$ cat config.mk
export PLATFORM = ihp-sg13g2
export DESIGN_NAME = pwm_duty_gen_flat
export DESIGN_NICKNAME = d
export VERILOG_FILES = /design/src/rtl/pwm_duty_gen_if.sv /design/src/rtl/pwm_duty_gen.sv /design/src/flat_wrapper.sv
export SDC_FILE = /design/constraint.sdc
export NUM_CORES = 1
export LEC_CHECK = 0
export BUFFER_PORTS_ARGS = -buffer_cell sg13g2_buf_4
export CORE_MARGIN = 20
export CORE_UTILIZATION = 35
export CTS_CLUSTER_SIZE = 6
export DETAILED_ROUTE_END_ITERATION = 7
export GPL_ROUTABILITY_DRIVEN = 0
export HOLD_SLACK_MARGIN = 0.1
export PLACE_DENSITY = 0.67
export SYNTH_ARGS = -nofsm -noshare
export SYNTH_HDL_FRONTEND = slang
export SYNTH_SLANG_ARGS = --single-unit
$ cat constraint.sdc
create_clock -name Clock -period 1.2 [get_ports Clock]
set_input_delay 0.24 -clock Clock [delete_from_list [all_inputs] [get_ports Clock]]
set_output_delay 0.24 -clock Clock [all_outputs]
set_load 0.1 [all_outputs]
$ cat src/rtl/pwm_duty_gen_if.sv
// pwm_duty_gen_if: control inputs and PWM status outputs of pwm_duty_gen
interface pwm_duty_gen_if;
  logic       Enable;
  logic [7:0] Prescale;
  logic [7:0] DutyIn;
  logic       PwmOut;
  logic       PeriodStart;
  logic [7:0] DutyApplied;
  modport master (output Enable, Prescale, DutyIn, input PwmOut, PeriodStart, DutyApplied);
  modport slave (input Enable, Prescale, DutyIn, output PwmOut, PeriodStart, DutyApplied);
endinterface

$ cat src/rtl/pwm_duty_gen.sv
// pwm_duty_gen: prescaled 8-bit PWM with duty shadowed at each period wrap; PWM_DUTY_GEN_SLEW_EN steps duty by 1 per wrap
module pwm_duty_gen #(
  parameter int POLARITY = 1
) (
  input logic Clock,
  input logic Resetn,
  pwm_duty_gen_if.slave bus
);
  typedef enum logic {IDLE, RUN} state_t;
  localparam logic ACT = (POLARITY != 0);
  state_t state;
  logic [7:0] pre_q, pre_d, cnt_q, cnt_d, duty_q, duty_d, slew;
  logic pwm_q, pwm_d, ps_q, ps_d, tick, wrap;
`ifdef PWM_DUTY_GEN_SLEW_EN
  assign slew = duty_q < bus.DutyIn ? duty_q + 8'd1 : duty_q > bus.DutyIn ? duty_q - 8'd1 : duty_q;
`else
  assign slew = bus.DutyIn;
`endif
  // Enable selects the state whose actions this edge performs, so a drop or raise acts on the very next edge
  always_comb begin
    state = bus.Enable ? RUN : IDLE;
    tick = (state == RUN) && (pre_q >= bus.Prescale);
    wrap = tick && (cnt_q == 8'hff);
    pre_d = (state == IDLE || tick) ? 8'd0 : pre_q + 8'd1;
    cnt_d = (state == IDLE) ? 8'd0 : cnt_q + {7'd0, tick};
    duty_d = (state == IDLE) ? bus.DutyIn : wrap ? slew : duty_q;
    ps_d = wrap;
    pwm_d = (state == RUN && cnt_q < duty_q) ? ACT : ~ACT;
  end
  always_ff @(posedge Clock or negedge Resetn) begin
    if (!Resetn) begin
      pre_q <= 8'd0;
      cnt_q <= 8'd0;
      duty_q <= 8'd0;
      ps_q <= 1'b0;
      pwm_q <= ~ACT;
    end else begin
      pre_q <= pre_d;
      cnt_q <= cnt_d;
      duty_q <= duty_d;
      ps_q <= ps_d;
      pwm_q <= pwm_d;
    end
  end
  assign bus.PwmOut = pwm_q;
  assign bus.PeriodStart = ps_q;
  assign bus.DutyApplied = duty_q;
endmodule

$ cat src/flat_wrapper.sv
// flat-port wrapper written by rule: the top's interface ports become plain ports
module pwm_duty_gen_flat 
#(
  parameter int POLARITY = 1
)
  (Clock, Resetn, bus_Enable, bus_Prescale, bus_DutyIn, bus_PwmOut, bus_PeriodStart, bus_DutyApplied);
  pwm_duty_gen_if bus_i ();
  input logic Clock;
  input logic Resetn;
  input wire logic [$bits(bus_i.Enable)-1:0] bus_Enable;
  input wire logic [$bits(bus_i.Prescale)-1:0] bus_Prescale;
  input wire logic [$bits(bus_i.DutyIn)-1:0] bus_DutyIn;
  output wire logic [$bits(bus_i.PwmOut)-1:0] bus_PwmOut;
  output wire logic [$bits(bus_i.PeriodStart)-1:0] bus_PeriodStart;
  output wire logic [$bits(bus_i.DutyApplied)-1:0] bus_DutyApplied;
  assign bus_i.Enable = bus_Enable;
  assign bus_i.Prescale = bus_Prescale;
  assign bus_i.DutyIn = bus_DutyIn;
  assign bus_PwmOut = bus_i.PwmOut;
  assign bus_PeriodStart = bus_i.PeriodStart;
  assign bus_DutyApplied = bus_i.DutyApplied;
  pwm_duty_gen #(.POLARITY(POLARITY)) u_core (.Clock(Clock), .Resetn(Resetn), .bus(bus_i));
endmodule
$ cat ihp-sg13g2_excerpts/config.mk
# Some lines of ihp-sg13g2/config.mk
# A value set with ?= is a default, which the design's own settings replace.
export DONT_USE_CELLS += \
sg13g2_lgcp_1 \
sg13g2_sighold \
sg13g2_slgcp_1 \
sg13g2_dfrbp_2
export IO_PLACER_V ?= Metal2
export IO_PLACER_H ?= Metal3
export CORE_MARGIN ?= 17.5
export PLACE_DENSITY ?= 0.65
export MIN_ROUTING_LAYER    ?= Metal2
export MAX_ROUTING_LAYER    ?= Metal5
$ cat ihp-sg13g2_excerpts/tech.lef
# Some lines of ihp-sg13g2/lef/sg13g2_tech.lef
LAYER Metal1
  TYPE ROUTING ;
  DIRECTION HORIZONTAL ;
  PITCH 0.42 ;
  WIDTH 0.16 ;
END Metal1
LAYER Metal2
  TYPE ROUTING ;
  DIRECTION VERTICAL ;
  PITCH 0.48 ;
  WIDTH 0.20 ;
END Metal2
LAYER Metal3
  TYPE ROUTING ;
  DIRECTION HORIZONTAL ;
  PITCH 0.42 ;
  WIDTH 0.20 ;
END Metal3
LAYER Metal4
  TYPE ROUTING ;
  DIRECTION VERTICAL ;
  PITCH 0.48 ;
  WIDTH 0.20 ;
END Metal4
LAYER Metal5
  TYPE ROUTING ;
  DIRECTION HORIZONTAL ;
  PITCH 0.42 ;
  WIDTH 0.20 ;
END Metal5
# Some lines of ihp-sg13g2/lef/sg13g2_stdcell.lef
SITE CoreSite
  CLASS CORE ;
  SIZE 0.48 BY 3.78 ;
END CoreSite
$ cat ihp-sg13g2_excerpts/setRC.tcl
# Some lines of ihp-sg13g2/setRC.tcl
# kohm/um and pF/um, for estimates until the routed wires are extracted.
set_layer_rc -layer Metal2 -resistance 2.53519E-03 -capacitance 1.69121E-04
set_layer_rc -layer Metal3 -resistance 1.54329E-03 -capacitance 1.82832E-04
set_layer_rc -layer Metal4 -resistance 6.31424E-04 -capacitance 1.66454E-04
set_layer_rc -layer Metal5 -resistance 6.84051E-04 -capacitance 8.57431E-05
set_wire_rc -signal -resistance 2.07259E-03 -capacitance 1.73072E-04
set_wire_rc -clock -resistance 2.48603E-03 -capacitance 1.44812E-04
$ cat ihp-sg13g2_excerpts/cells.lib
/* Parts of the Liberty data used for synthesis and timing (excerpt, values as in the source).
   Cells: for some kinds of gate, the type with the most total area after synthesis of run 1. It
   also covers part of the worst setup path after synthesis of run 1. Some of that path's arcs have
   their delay table, with only the index points near the path's slews and loads. Of an arc's
   conditions, only those that set its delay on the path are kept. Other cells, attributes and
   tables are omitted. */
/* ihp-sg13g2/lib/sg13g2_stdcell_typ_1p20V_25C.lib */
library (sg13g2_stdcell_typ_1p20V_25C) {
  delay_model : table_lookup;
  capacitive_load_unit (1,pf);
  leakage_power_unit : "1pW";
  time_unit : "1ns";
  voltage_unit : "1V";
  nom_temperature : 25;
  nom_voltage : 1.2;
  operating_conditions (sg13g2_stdcell_typ_1p20V_25C) {
    process : 1;
    temperature : 25;
    voltage : 1.2;
  }
  lu_table_template (TIMING_DELAY_7x7ds1) {
    variable_1 : input_net_transition;
    variable_2 : total_output_net_capacitance;
  }
  cell (sg13g2_a221oi_1) {
    area : 14.5152;
    pin (Y) {
      direction : "output";
      function : "!((A1*A2)+(B1*B2)+C1)";
      timing () {
        related_pin : "A1";
        timing_sense : negative_unate;
        timing_type : combinational;
        when : "(A2 * B1 * !B2 * !C1)";
        cell_rise (TIMING_DELAY_7x7ds1) {
          index_1 ("0.0186, 0.0966");
          index_2 ("0.001, 0.0234, 0.039");
          values ( \
            "0.10679, 0.30735, 0.444921", \
            "0.135137, 0.3378, 0.475713" \
          );
        }
      }
      timing () {
        related_pin : "B2";
        timing_sense : negative_unate;
        timing_type : combinational;
        when : "(A1 * !A2 * B1 * !C1)";
        cell_fall (TIMING_DELAY_7x7ds1) {
          index_1 ("0.0186, 0.0966, 0.174");
          index_2 ("0.001, 0.0234, 0.039");
          values ( \
            "0.0498867, 0.144557, 0.208951", \
            "0.0800068, 0.18212, 0.247017", \
            "0.100425, 0.214726, 0.282057" \
          );
        }
      }
    }
    pin (A1) {
      direction : "input";
      capacitance : 0.00296655;
      rise_capacitance : 0.00294125;
      fall_capacitance : 0.00299185;
    }
    pin (A2) {
      direction : "input";
      capacitance : 0.00300247;
      rise_capacitance : 0.00305076;
      fall_capacitance : 0.00295419;
    }
    pin (B1) {
      direction : "input";
      capacitance : 0.00292453;
      rise_capacitance : 0.00291621;
      fall_capacitance : 0.00293285;
    }
    pin (B2) {
      direction : "input";
      capacitance : 0.00302059;
      rise_capacitance : 0.00308525;
      fall_capacitance : 0.00295594;
    }
    pin (C1) {
      direction : "input";
      capacitance : 0.0028559;
      rise_capacitance : 0.00293337;
      fall_capacitance : 0.00277843;
    }
  }
  cell (sg13g2_buf_4) {
    area : 14.5152;
    pin (X) {
      direction : "output";
      function : "A";
      timing () {
        related_pin : "A";
        timing_sense : positive_unate;
        timing_type : combinational;
        cell_fall (TIMING_DELAY_7x7ds1) {
          index_1 ("0.0186, 0.0966, 0.174");
          index_2 ("0.001, 0.0936");
          values ( \
            "0.0624446, 0.126646", \
            "0.0998451, 0.165055", \
            "0.124525, 0.191821" \
          );
        }
      }
    }
    pin (A) {
      direction : "input";
      capacitance : 0.00370215;
      rise_capacitance : 0.0038592;
      fall_capacitance : 0.00354511;
    }
  }
  cell (sg13g2_dfrbpq_1) {
    area : 48.9888;
    cell_leakage_power : 510.516;
    pin (Q) {
      direction : "output";
      function : "IQ";
    }
    pin (CLK) {
      direction : "input";
      capacitance : 0.00276968;
      rise_capacitance : 0.00296935;
      fall_capacitance : 0.00253673;
    }
    pin (D) {
      direction : "input";
      capacitance : 0.00141962;
      rise_capacitance : 0.00140953;
      fall_capacitance : 0.00142972;
    }
    pin (RESET_B) {
      direction : "input";
      capacitance : 0.00508666;
      rise_capacitance : 0.00509659;
      fall_capacitance : 0.00507838;
    }
    ff (IQ,IQN) {
      clear : "RESET_B'";
      clocked_on : "CLK";
      next_state : "D";
    }
  }
  cell (sg13g2_mux2_1) {
    area : 18.144;
    cell_leakage_power : 246.339;
    pin (X) {
      direction : "output";
      function : "(!S*A0)+(S*A1)";
      timing () {
        related_pin : "S";
        timing_sense : negative_unate;
        timing_type : combinational;
        when : "(A0 * !A1)";
        cell_fall (TIMING_DELAY_7x7ds1) {
          index_1 ("0.174, 0.3294, 0.6408");
          index_2 ("0.001, 0.0234, 0.039");
          values ( \
            "0.193266, 0.259153, 0.295551", \
            "0.223782, 0.289763, 0.326061", \
            "0.268417, 0.334422, 0.370815" \
          );
        }
      }
    }
    pin (A0) {
      direction : "input";
      capacitance : 0.00278055;
      rise_capacitance : 0.00282301;
      fall_capacitance : 0.00273808;
    }
    pin (A1) {
      direction : "input";
      capacitance : 0.00288461;
      rise_capacitance : 0.0029269;
      fall_capacitance : 0.00284232;
    }
    pin (S) {
      direction : "input";
      capacitance : 0.00505031;
      rise_capacitance : 0.00509659;
      fall_capacitance : 0.00500403;
    }
  }
  cell (sg13g2_nor2_1) {
    area : 7.2576;
    cell_leakage_power : 82.9235;
    pin (Y) {
      direction : "output";
      function : "!(A+B)";
    }
    pin (A) {
      direction : "input";
      capacitance : 0.00304068;
      rise_capacitance : 0.00301218;
      fall_capacitance : 0.00306918;
    }
    pin (B) {
      direction : "input";
      capacitance : 0.00291906;
      rise_capacitance : 0.00299277;
      fall_capacitance : 0.00284534;
    }
  }
  cell (sg13g2_nor2b_2) {
    area : 12.7008;
    pin (Y) {
      direction : "output";
      function : "!(A+!B_N)";
      timing () {
        related_pin : "B_N";
        timing_sense : positive_unate;
        timing_type : combinational;
        cell_rise (TIMING_DELAY_7x7ds1) {
          index_1 ("0.0186, 0.0966");
          index_2 ("0.001, 0.0468, 0.078");
          values ( \
            "0.0785573, 0.213982, 0.30378", \
            "0.116584, 0.252127, 0.34221" \
          );
        }
      }
    }
    pin (A) {
      direction : "input";
      capacitance : 0.00567165;
      rise_capacitance : 0.00582798;
      fall_capacitance : 0.00551533;
    }
    pin (B_N) {
      direction : "input";
      capacitance : 0.00268047;
      rise_capacitance : 0.00272502;
      fall_capacitance : 0.00263592;
    }
  }
  cell (sg13g2_o21ai_1) {
    area : 9.072;
    cell_leakage_power : 126.64;
    pin (Y) {
      direction : "output";
      function : "!((A1+A2)*B1)";
      timing () {
        related_pin : "A2";
        timing_sense : negative_unate;
        timing_type : combinational;
        cell_fall (TIMING_DELAY_7x7ds1) {
          index_1 ("0.0966, 0.174");
          index_2 ("0.001, 0.0234");
          values ( \
            "0.0625656, 0.168741", \
            "0.0752713, 0.197652" \
          );
        }
      }
    }
    pin (A1) {
      direction : "input";
      capacitance : 0.00337155;
      rise_capacitance : 0.00346418;
      fall_capacitance : 0.00327892;
    }
    pin (A2) {
      direction : "input";
      capacitance : 0.0033406;
      rise_capacitance : 0.00352754;
      fall_capacitance : 0.00315366;
    }
    pin (B1) {
      direction : "input";
      capacitance : 0.00320963;
      rise_capacitance : 0.00329962;
      fall_capacitance : 0.00311964;
    }
  }
}
Word-level counts from Yosys, hierarchy flattened
Index checks and enable logic that the tools add are counted.
{ "op_classes": {"n_bitwise": 1, "addsub": 2, "magnitude_cmp": 2, "n_eq_ne": 2, "n_reduce_logical": 4, "mux": 6} }
{ "op_table": {"columns": ["cell", "count"], "rows": [
  ["8-bit 2-to-1 mux", 4],
  ["8-bit by 1-bit adder with 8-bit output", 1],
  ["8-bit by 1-bit adder with 8-bit output, second input constant", 1],
  ["8-bit == test, second input constant", 1],
  ["8-bit greater-or-equal comparator", 1],
  ["8-bit less-than comparator", 1],
  ["1-bit logical AND", 3],
  ["1-bit 2-to-1 mux", 2],
  ["2-bit inequality test, second input constant", 1],
  ["1-bit logical OR", 1],
  ["1-bit inverter", 1]
]} }
{ "word_totals": {"reg_bits": 26} }

Depth between registers and ports, before layout
Gate-level depths: netlist of run 1.
{ "logic_depth": {"ltp_word": 5, "ltp_mapped": 8, "ltp_nobuf": 6} }

Worst setup path before layout of run 1
Ideal clock, no wire load.
{ "synth_timing": {"kind": "input -> register", "startpoint": "input bus_Prescale[0]", "endpoint": "register u_core.duty_q[2], in the netlist u_core.bus.DutyApplied[2]", "stages": 7, "t_arrival_ns": 1.084, "path_slack_ns": -0.011, "setup_time_ns": 0.126, "cell_sequence": "nor2b_2 a221oi_1 a221oi_1 o21ai_1 buf_4 a21oi_2 mux2_1"} }
{ "synth_via": {"elab_chain_cells": 4} }
{ "synth_lines": {"columns": ["item", "line", "rtl"], "rows": [
  ["start, declared", "flat_wrapper.sv:11", "input wire logic [$bits(bus_i.Prescale)-1:0] bus_Prescale;"],
  ["8-bit greater-or-equal comparator", "pwm_duty_gen.sv:22", "tick = (state == RUN) && (pre_q >= bus.Prescale);"],
  ["1-bit logical AND", "pwm_duty_gen.sv:22", null],
  ["1-bit logical AND", "pwm_duty_gen.sv:23", "wrap = tick && (cnt_q == 8'hff);"],
  ["2-bit inequality test (no source line)", null, null],
  ["end signal, assigned", "pwm_duty_gen.sv:40", "duty_q <= duty_d;"],
  ["end, declared", "pwm_duty_gen.sv:12", "logic [7:0] pre_q, pre_d, cnt_q, cnt_d, duty_q, duty_d, slew;"]
]} }
No other way between the ends.
A chain may end at the register's enable or synchronous reset.

Worst setup path after layout of run 1
{ "layout_timing": {"startpoint": "register u_core.pre_q[2]", "endpoint": "register u_core.cnt_q[1]"} }
{ "layout_via": {"elab_chain_cells": 4} }
{ "layout_lines": {"columns": ["item", "line", "rtl"], "rows": [
  ["start, declared", "pwm_duty_gen.sv:12", null],
  ["start signal, assigned", "pwm_duty_gen.sv:38", "pre_q <= pre_d;"],
  ["8-bit greater-or-equal comparator", "pwm_duty_gen.sv:22", null],
  ["1-bit logical AND", "pwm_duty_gen.sv:22", null],
  ["8-bit by 1-bit adder with 8-bit output", "pwm_duty_gen.sv:25", "cnt_d = (state == IDLE) ? 8'd0 : cnt_q + {7'd0, tick};"],
  ["8-bit 2-to-1 mux", "pwm_duty_gen.sv:25", null],
  ["net u_core.cnt_d[1]", "pwm_duty_gen.sv:12", null],
  ["end signal, assigned", "pwm_duty_gen.sv:39", "cnt_q <= cnt_d;"],
  ["end, declared", "pwm_duty_gen.sv:12", null]
]} }
The timed path passes the listed nets, and every way through them passes these cells.

The excerpt's cells in the synthesized netlist of run 1
{ "synth_cell_usage": {"columns": ["cell", "count", "total_area_um2"], "rows": [
  ["dfrbpq_1", 26, 1273.7],
  ["mux2_1", 11, 199.6],
  ["nor2_1", 15, 108.9],
  ["o21ai_1", 11, 99.8],
  ["a221oi_1", 2, 29.0],
  ["buf_4", 1, 14.5],
  ["nor2b_2", 1, 12.7],
  ["other types (21)", 87, 812.6],
  ["total", 154, 2550.8]
]} }

Worst setup path after synthesis of run 1, arc by arc
Ideal clock, no wire load.
{ "synth_path_start": {"kind": "input -> register", "input_arrival_ns": 0.2400} }
{ "synth_path_arcs": {"columns": ["cell", "pins", "edge_in_out", "input_slew_ns", "fanout", "load_pF", "arc_delay_ns"], "rows": [
  ["nor2b_2", "B_N to Y", "rise to rise", 0.0000, 2, 0.0066, 0.0861],
  ["a221oi_1", "B2 to Y", "rise to fall", 0.0539, 1, 0.0030, 0.0722],
  ["a221oi_1", "A1 to Y", "fall to rise", 0.0725, 1, 0.0035, 0.1492],
  ["o21ai_1", "A2 to Y", "rise to fall", 0.1142, 1, 0.0036, 0.0779],
  ["buf_4", "A to X", "fall to fall", 0.0434, 9, 0.0270, 0.0924],
  ["a21oi_2", "A1 to Y", "fall to rise", 0.0360, 8, 0.0408, 0.1676],
  ["mux2_1", "S to X", "rise to fall", 0.1956, 1, 0.0014, 0.1988]
]} }
{ "synth_capture": {"t_arrival_ns": 1.0843, "required_ns": 1.0735, "path_slack_ns": -0.0108} }

==> impl_metrics.py, run 1 <==
metrics = {
    "worst_setup_path": {
        "required_ns": 1.28,
        "cp-end-kind": "register",
        "worstSetupStartpointType": "register",
        "r2r_slack_ns": 0.02,
        "worst-r2r-cell-count": 8,
        "endpoint": "u_core.cnt_q[1]$_DFF_PN0_",
        "worstReg2RegStart": "u_core.pre_q[2]$_DFF_PN0_",
        "r2r-end": "u_core.cnt_q[1]$_DFF_PN0_",
        "worstPathMaxFanout": 8,
        "cp_data_arrival_time_ns": 1.26,
        "critPathKind": "register to register",
        "crit_start": "u_core.pre_q[2]$_DFF_PN0_",
    },
    "yosys": {
        "netlist_instances": 154,
        "synth_seq_cells": 26,
        "synth_cell_types": 28,
        "ys.flop_type": "dfrbpq_1",
        "yosysSeqAreaShare": 0.4993,
        "syn_avg_cell_area_um2": 16.57,
        "synthesis.nets": 173,
        "netlist_area_um2": 2551,
        "ys.warnings.count": 1,
    },
    "grt": {
        "grt_start_max_net_pins": 9,
        "grt_usage": 0.04153,
        "grt_pass1_wl_um": 7495,
        "grt_pass1_vias": 1267,
        "grt_overflow": 0,
        "antenna_found_initial": 0,
    },
    "power_and_ir_drop": {
        "powerDensity_nw_per_um2": 567.3,
        "ir_worst_vdd_mv": 4.046,
        "p_leak_uw": 0.2344,
    },
    "clock_tree": {
        "clock-sinks": 26,
        "cts_root_buffer": "buf_4",
        "cts_inserted_buffers": 5,
        "clk_latency_ns": 0.19,
        "cts_tree": "done",
        "cts_setup_buffers": 0,
        "ctsHoldBuffers": 0,
        "cts_buffer_depth": 2,
        "path_clk_slew_ns": 0.05,
        "htree_levels": 2,
    },
    "floorplan": {
        "n_tap_cell": 0,
        "rows": 21,
        "start_util": 0.3783,
        "ios": 29,
        "die_area_um2": 15720,
        "core_area_um2": 6744,
        "die_w_um": 125.4,
        "die_height_um": 125.4,
    },
    "run": {
        "drv_cap": 0,
    },
    "timing": {
        "tightest_slew_ns": 0.2294,
        "finalCriticalPeriod_ns": 1.181,
        "fin_tns_setup_ns": 0,
        "rsz0062_at_grt": "yes",
        "hold_viol": 0,
        "slew_headroom": 0.9085,
        "finalWorstSetupSlack_ns": 0.01876,
        "drv_slew": 0,
        "fmax_mhz": 846.6,
        "finalSetupViolCount": 0,
        "fin_skew_ns": 0.003735,
        "period_share": 0.9844,
        "drv_fanout": 0,
    },
    "route": {
        "drt-initial-drc-count": 49,
        "drc": 0,
        "via_per_inst": 5.722,
        "drt_pass1_iterations": 4,
        "ant_nets": 0,
        "wl_um": 4544,
        "num_vias": 1196,
        "drt-wirelength-per-cell_um": 21.74,
    },
    "final_layout": {
        "n_antenna_cell": 0,
        "drive_gt1_frac": 0.2440,
        "fin_nets": 228,
        "final_area_um2": 3246,
        "syn2layout_area_growth_pct": 27.24,
    },
    "outcome": {
        "status": "finished clean",
    },
    "hold_path": {
        "hp-class": "input port to register",
    },
    "placed_design": {
        "dpl_cell_area_um2": 3110,
        "preCtsSetupSlack_ns": -0.1549,
        "hpwl_um": 3701,
        "port_buffers": 28,
    },
}
-- sequential cells by signal (all words and copies together) (netlist names) --
signal                  count
u_core.cnt_q                8
u_core.bus.PwmOut           1
u_core.bus.DutyApplied      8
u_core.bus.PeriodStart      1
u_core.pre_q                8
-- critical path: stages, from the launching register on --
cell	delay, ns
dfrbpq_2	0.20
xor2_1	0.09
a221oi_1	0.09
a221oi_1	0.11
o21ai_1	0.12
buf_4	0.14
buf_8	0.08
nand3_1	0.09
mux2_1	0.15
-- placed cells by master (no fill, tap or decap), drive strengths merged --
cell type,Yosys,routed
xnor2,5,5
xor2,2,2
a22oi,6,6
o21ai,11,11
and2,3,3
or2,1,1
buf,4,57
nand2,10,10
or3,1,1
nor2b,5,5
and3,2,2
a21o,6,6
nand4,3,3
mux2,11,11
dfrbpq,26,26
a21oi,7,7
nor2,15,15
inv,17,19
nor3,1,1
a221oi,2,2
nand2b,7,7
nand3,9,9
-- cell type report --
cell class,instances,area (um2)
timing repair buffer,52,622.3
fill,409,3498
clock inverter,2,10.89
clock buffer,5,72.58
sequential,26,1276
inverter,17,92.53
multi-input combinational,107,1172
-- synthesized netlist by cell type, types with 2 or more instances --
master     n  area share
xor2_1     2       0.011
inv_1     17       0.036
nand2b_1   6       0.021
mux2_1    11       0.078
a22oi_1    6       0.026
nor2_1    15       0.043
a21oi_1    6       0.021
buf_2      2      0.0071
a221oi_1   2       0.011
xnor2_1    5       0.028
nand3_1    9       0.032
and2_1     3       0.011
nand4_1    3       0.013
a21o_1     6       0.030
dfrbpq_1  26        0.50
nand2_1   10       0.028
nor2b_1    4       0.014
o21ai_1   11       0.039
-- routing by layer --
metal / routed length [um] / track usage / vias to the layer above
Metal5: 0 / 0 / -
Metal4: 121 / 0 / 0
Metal3: 1749 / 0.05808 / 23
Metal2: 2672 / 0.1155 / 516
Metal1: - / - / 657
-- how the worst min path moves through the flow --
stage	start	to	slack, ns	cells after the start
after floorplan	u_core.pre_q[0]$_DFF_PN0_	u_core.pre_q[0]$_DFF_PN0_	0.29	1
after global placement	u_core.bus.DutyApplied[0]$_DFFE_PN0P_	u_core.bus.DutyApplied[0]$_DFFE_PN0P_	0.33	1
after detailed placement	u_core.bus.DutyApplied[0]$_DFFE_PN0P_	u_core.bus.DutyApplied[0]$_DFFE_PN0P_	0.33	1
after CTS	bus_DutyIn[0]	u_core.bus.DutyApplied[0]$_DFFE_PN0P_	0.23	2
after global routing	bus_DutyIn[4]	u_core.bus.DutyApplied[4]$_DFFE_PN0P_	0.22	2
final	bus_DutyIn[0]	u_core.bus.DutyApplied[0]$_DFFE_PN0P_	0.23	2
-- cells by family (layout without fill, tap and decap cells) --
group           count (synthesis)  in the layout  synth area share
mux                            11             11           0.07824
xor+xnor                        7              7           0.03983
simple gates                   57             57            0.1977
buf+inv                        21             76           0.05192
flops                          26             26            0.4993
compound gates                 32             32            0.1329
-- stage by stage --
step | std cells | util | total power [uW] | hold WS, ns
detailed placement | 202 | 0.4611 | 1511 | 0.3262
floorplan | 154 | - | 1403 | 0.2946
CTS | 209 | 0.4743 | 1852 | 0.2266
finish | 209 | 0.4813 | 1841 | 0.2339
global placement | 202 | 0.4611 | 1507 | 0.3257
global route | 209 | 0.4813 | 1907 | 0.2174
-- report_power, final --
group | total, uW | internal [uW] | switching [uW]
Combinational | 273 | 108 | 165
Sequential | 1230 | 1200 | 23.5
Clock | 342 | 159 | 183
Total | 1840 | 1470 | 371
-- repair_timing --
| action | 4_1_cts | 5_1_grt |
|---|---|---|
| endpoints found under the setup margin | 4 | 24 |
| pin swaps | 3 | 9 |
| endpoints found under the hold margin | 0 | 0 |
| resized for setup | 3 | 10 |
No activity file was read; power rests on OpenSTA's default activity.
==> run 2, diff against run 1 <==
Settings changed: PLACE_DENSITY 0.67 to 0.65.
Clock period 1.2 ns to 1.5 ns, I/O delays scaled along.
==> run 2 against run 1 <==
  * Via count is 8.4% lower
  * Final cell count is 5.7% lower
  * Hold slack better by 0.056 ns
  * Global-route usage hardly changed
  * Maximum frequency is 9.2% lower
  * Routed wire length is 1.3% lower
  * Worst setup slack better by 0.18 ns
  * Critical path type unchanged
  * Highest routed layer unchanged
==> impl_metrics.py, run 2 (synthesized netlist as in run 1, its figures left out) <==
metrics = {
    "floorplan": {
        "n_tap_cell": 0,
        "start_util": 0.3783,
        "die_height_um": 125.4,
        "die_w_um": 125.4,
        "core_area_um2": 6744,
        "die_area_um2": 15720,
        "rows": 21,
        "ios": 29,
    },
    "route": {
        "wl_um": 4485,
        "drc": 0,
        "drt-wirelength-per-cell_um": 22.77,
        "via_per_inst": 5.563,
        "ant_nets": 0,
        "num_vias": 1096,
        "drt_pass1_iterations": 4,
        "drt-initial-drc-count": 32,
    },
    "hold_path": {
        "holdPathStages": 2,
        "hp-class": "input port to register",
        "timing.hold.worst_endpoint": "u_core.bus.DutyApplied[0]$_DFFE_PN0P_",
        "worstHoldStart": "bus_DutyIn[0]",
    },
    "clock_tree": {
        "cts_inserted_buffers": 5,
        "cts_root_buffer": "buf_4",
        "cts_buffer_depth": 2,
        "htree_levels": 2,
        "path_clk_slew_ns": 0.05,
        "cts-resized-gates": 0,
        "cts_tree": "done",
        "clock-sinks": 26,
        "clk_latency_ns": 0.19,
    },
    "timing": {
        "tightest_slew_ns": 0.2202,
        "fin_skew_ns": 0.004330,
        "fin_tns_setup_ns": 0,
        "finalWorstSetupSlack_ns": 0.1989,
        "finalSetupViolCount": 0,
        "slew_headroom": 0.9122,
        "rsz0062_at_grt": "no",
        "hold_viol": 0,
        "finalCriticalPeriod_ns": 1.301,
        "drv_fanout": 0,
        "fmax_mhz": 768.6,
        "hold_ws_ns": 0.2900,
        "period_share": 0.8674,
        "drv_slew": 0,
    },
    "worst_setup_path": {
        "r2r-end": "u_core.bus.DutyApplied[3]$_DFFE_PN0P_",
        "worstSetupStartpointType": "register",
        "r2r_slack_ns": 0.20,
        "critPathKind": "register to register",
        "worstReg2RegStart": "u_core.pre_q[2]$_DFF_PN0_",
        "worstPathMaxFanout": 8,
        "required_ns": 1.58,
        "worst-r2r-cell-count": 9,
        "cp-end-kind": "register",
        "cp_data_arrival_time_ns": 1.38,
    },
    "grt": {
        "grt_pass1_wl_um": 7250,
        "grt_usage": 0.04108,
        "grt_overflow": 0,
        "grt_start_max_net_pins": 9,
        "grt_pass1_vias": 1197,
        "antenna_found_initial": 0,
    },
    "power_and_ir_drop": {
        "powerDensity_nw_per_um2": 470.5,
        "p_leak_uw": 0.2446,
        "ir_worst_vdd_mv": 2.958,
    },
    "outcome": {
        "status": "finished clean",
    },
    "final_layout": {
        "fin_nets": 216,
        "final_area_um2": 3108,
        "n_antenna_cell": 0,
        "final_common_cell": "buf_4",
        "final_cell_mix": "buf_4, dfrbpq_1, inv_1, nor2_1",
        "drive_gt1_frac": 0.2081,
        "syn2layout_area_growth_pct": 21.84,
    },
    "placed_design": {
        "hpwl_um": 3641,
        "port_buffers": 28,
        "preCtsSetupSlack_ns": 0.003491,
        "dpl_cell_area_um2": 3008,
    },
    "run": {
        "drv_cap": 0,
    },
}
-- run 2: timing repair --
| item | 4_1_cts | 5_1_grt |
|---|---|---|
| hold buffers | 0 | 0 |
| setup endpoints to repair | 0 | 7 |
| setup buffers | 0 | 2 |
-- run 2: report_power, final --
| part | internal (uW) | total (uW) | switching [uW] |
|---|---|---|---|
| logic | 82.2 | 211 | 129 |
| clock network | 127 | 270 | 142 |
| registers | 962 | 982 | 19.5 |
-- run 2: critical path, stage by stage, from the launching register on --
cell and delay (ns):
dfrbpq_1 0.23, xor2_1 0.12, a221oi_1 0.05, a221oi_1 0.16, o21ai_1 0.09, buf_2 0.10, buf_1 0.08, a21oi_2 0.08
buf_8 0.11, mux2_1 0.16
-- run 2: area by class of cell --
| type | count | area, um2 |
|---|---|---|
| repair buffers | 40 | 513.5 |
| flip-flops and latches | 26 | 1274 |
| multi-input cells | 107 | 1145 |
| clock inverters | 2 | 10.89 |
| clock buffers | 5 | 72.58 |
| fillers | 403 | 3636 |
| inverters | 17 | 92.53 |
-- run 2: per-layer routing --
layer / wire, um / GRT usage / vias to the layer above
Metal5: 0 / 0 / -
Metal4: 16 / 0 / 0
Metal3: 1652 / 0.05695 / 8
Metal2: 2815 / 0.1149 / 459
Metal1: - / - / 629
-- run 2: worst max-delay path by stage --
stage                               from  cells past startpoint  slack (ns)                                    end
2_1_floorplan            bus_Prescale[0]                      7        0.23  u_core.bus.DutyApplied[2]$_DFFE_PN0P_
3_3_place_gp             bus_Prescale[0]                      8        0.06              u_core.cnt_q[5]$_DFF_PN0_
3_5_place_dp             bus_Prescale[0]                      8       0.003              u_core.pre_q[3]$_DFF_PN0_
4_1_cts        u_core.pre_q[0]$_DFF_PN0_                      7        0.14              u_core.pre_q[3]$_DFF_PN0_
5_1_grt        u_core.pre_q[0]$_DFF_PN0_                      8         0.1              u_core.pre_q[3]$_DFF_PN0_
6_report       u_core.pre_q[2]$_DFF_PN0_                      9        0.20  u_core.bus.DutyApplied[3]$_DFFE_PN0P_
-- run 2: through the flow --
| step | std cells | util | power [uW] |
|---|---|---|---|
| 2_1_floorplan | 154 | - | 1123 |
| 3_3_place_gp | 188 | 0.4461 | 1203 |
| 3_5_place_dp | 188 | 0.4461 | 1207 |
| 4_1_cts | 195 | 0.4584 | 1472 |
| 5_1_grt | 197 | 0.4609 | 1510 |
| 6_report | 197 | 0.4609 | 1462 |
==> run 3, diff against run 2 <==
Settings changed: ABC_AREA from default to 1.
==> run 3 against run 2 <==
  * Via count increased by 1.8%
  * Cell area decreased by 3.0%
  * Global-route usage decreased by 0.15 points
  * Core utilization decreased by 0.60 points
  * Register-to-register slack got worse by 0.03 ns
  * First-iteration DRC count increased by 6.3%
  * Flip-flop and latch count unchanged
  * Critical path type unchanged
  * Largest cell class unchanged
  * Largest power group unchanged
==> impl_metrics.py, run 3 <==
metrics = {
    "yosys": {
        "netlist_area_um2": 2457,
        "synth_area_leader_cell": "dfrbpq_1",
        "synth_common_cells": "nand2_1, dfrbpq_1, inv_1",
        "synthesis.nets": 187,
        "synth.most_common_cell": "nand2_1",
        "ys.warnings.count": 1,
        "synth_cell_types": 25,
        "ys.flop_type": "dfrbpq_1",
        "yosysSeqAreaShare": 0.5185,
        "synth_seq_cells": 26,
        "synth_area_leaders": "dfrbpq_1, nand2_1, nor2_1",
        "synth_top_area_share": 0.5185,
        "netlist_instances": 168,
        "syn_avg_cell_area_um2": 14.62,
    },
    "floorplan": {
        "ios": 29,
        "core_area_um2": 6630,
        "rows": 21,
        "n_tap_cell": 0,
        "die_area_um2": 15320,
        "die_w_um": 123.8,
        "start_util": 0.3706,
        "die_height_um": 123.8,
    },
    "timing": {
        "period_share": 0.8879,
        "finalWorstSetupSlack_ns": 0.1681,
        "slew_headroom": 0.9172,
        "finalCriticalPeriod_ns": 1.332,
        "hold_viol": 0,
        "drv_fanout": 0,
        "fin_skew_ns": 0.004282,
        "drv_slew": 0,
        "fmax_mhz": 750.8,
        "tightest_slew_ns": 0.2076,
        "finalSetupViolCount": 0,
        "hold_ws_ns": 0.2621,
        "rsz0062_at_grt": "no",
    },
    "final_layout": {
        "multi_input_area_um2": 970.7,
        "num-fill-cells": 424,
        "regArea_um2": 1276,
        "final_cell_mix": "buf_4, inv_1, nand2_1, dfrbpq_1, nor2_1",
        "final_common_cell": "buf_4",
        "syn2layout_area_growth_pct": 22.75,
        "drive_gt1_frac": 0.2347,
        "n_antenna_cell": 0,
        "final_core_util": 0.4548,
        "fin_nets": 232,
    },
    "route": {
        "drt_pass1_iterations": 4,
        "via_per_inst": 5.239,
        "drt-initial-drc-count": 34,
        "metal4_length_um": 118,
        "ant_nets": 0,
        "num_vias": 1116,
        "metal2Wirelength_um": 2146,
        "drt-wirelength-per-cell_um": 18.74,
        "drc": 0,
        "wl_um": 3992,
        "dr_wl_metal3_um": 1727,
    },
    "clock_tree": {
        "path_clk_slew_ns": 0.05,
        "clock-sinks": 26,
        "cts_root_buffer": "buf_4",
        "cts_inserted_buffers": 5,
        "cts_buffer_depth": 2,
        "htree_levels": 2,
        "clk_latency_ns": 0.19,
        "ctsHoldBuffers": 0,
        "cts_tree": "done",
    },
    "grt": {
        "grt_pass1_vias": 1223,
        "grt_overflow": 0,
        "grt_usage": 0.03954,
        "grt_start_max_net_pins": 9,
        "grt_pass1_wl_um": 6904,
        "antenna_found_initial": 0,
    },
    "power_and_ir_drop": {
        "combPwrFrac": 0.130,
        "p_leak_uw": 0.2391,
        "powerDensity_nw_per_um2": 474.7,
        "intPower_uw": 1157,
        "power.net_switching_uw": 274.6,
        "seqPwrFrac": 0.682,
        "clockPowerShare": 0.188,
        "switching_share": 0.1919,
        "ir_worst_vdd_mv": 4.662,
    },
    "placed_design": {
        "port_buffers": 28,
        "hpwl_um": 3249,
        "preCtsSetupSlack_ns": -0.0007458,
    },
    "worst_setup_path": {
        "required_ns": 1.59,
        "worstSetupStartpointType": "register",
        "critPathKind": "register to register",
        "cp-end-kind": "register",
        "cp_data_arrival_time_ns": 1.42,
        "worstPathMaxFanout": 8,
    },
    "run": {
        "drv_cap": 0,
    },
    "outcome": {
        "status": "finished clean",
    },
    "hold_path": {
        "hp-class": "input port to register",
    },
}
-- run 3: cell types whose count changed after synthesis, moves of 4 or more --
cell,previous run,this run
nand2_1,10,28
mux2_1,11,0
nor3_1,0,11
inv_1,17,26
nand2_2,0,8
nor2_1,15,21
a21o_1,6,1
o21ai_1,11,6
a21oi_1,6,2
xnor2_1,5,1
-- run 3: path summary, 6_finish.rpt --
check                                           from                               endpoint  slack (ns)  cells after the start
min                                    bus_DutyIn[0]  u_core.bus.DutyApplied[0]$_DFFE_PN0P_        0.26                      3
max                        u_core.pre_q[2]$_DFF_PN0_  u_core.bus.DutyApplied[0]$_DFFE_PN0P_        0.17                     14
max reg2reg                u_core.pre_q[2]$_DFF_PN0_  u_core.bus.DutyApplied[0]$_DFFE_PN0P_        0.17                     14
max in group asynchronous                     Resetn       u_core.bus.PeriodStart$_DFF_PN0_        0.91                      2
min in group asynchronous                     Resetn              u_core.cnt_q[6]$_DFF_PN0_        0.31                      1
min reg2reg                u_core.pre_q[0]$_DFF_PN0_              u_core.pre_q[0]$_DFF_PN0_        0.29                      1
-- run 3: cell families after synthesis --
| kind of cell | share of synthesized area |
|---|---|
| xor+xnor | 0.01182 |
| simple gates | 0.3058 |
| compound gates | 0.07745 |
| flops | 0.5185 |
| buf+inv | 0.08642 |
-- run 3: final cells by class --
class | count | area share
Clock buffer | 5 | 0.02407
Clock inverter | 2 | 0.003610
Inverter | 28 | 0.05295
Multi-Input combinational cell | 110 | 0.3219
Sequential cell | 26 | 0.4230
Timing Repair Buffer | 42 | 0.1745
-- run 3: critical path, cell delays in order, from the launching register on --
cell and delay (ns):
dfrbpq_1 0.21, xor2_1 0.12, nor2b_2 0.06, nand2_2 0.06
nand2_2 0.04, nand2_2 0.04, nand2_2 0.03, nand2_2 0.05
nand2_2 0.04, nand3_1 0.11, nor2b_2 0.08, nand3_1 0.14
buf_2 0.15, nand3_1 0.06, nand2_1 0.05
-- run 3: timing repair --
action | in CTS | in global routing
resized for setup | 0 | 1
endpoints found under the setup margin | 0 | 10
setup buffers | 0 | 2
-- run 3: power by group through the flow --
stage               combinational, uW  sequential, uW  clock, uW
floorplan                        48.0            1050          0
global placement                  188             989          0
detailed placement                188             989          0
CTS                               189             977        277
global route                      200             978        304
finish                            186             977        269
-- run 3: per-layer routing --
layer / vias up / global-route usage / part of all wire
Metal4: 0 / 0 / 0.030
Metal2: 461 / 0.1018 / 0.54
Metal1: 641 / - / -
Metal5: - / 0 / 0
Metal3: 14 / 0.06146 / 0.43
-- run 3: per-stage QoR --
| stage | TNS, ns | cell area (um2) | total power (uW) | instances |
|---|---|---|---|---|
| global placement | 0 | 2916 | 1176 | 204 |
| global route | 0 | 3016 | 1483 | 213 |
| detailed placement | -0.0007458 | 2916 | 1177 | 204 |
| CTS | 0 | 2999 | 1442 | 211 |
| finish | 0 | 3016 | 1431 | 213 |
| floorplan | 0 | 2457 | 1102 | 168 |
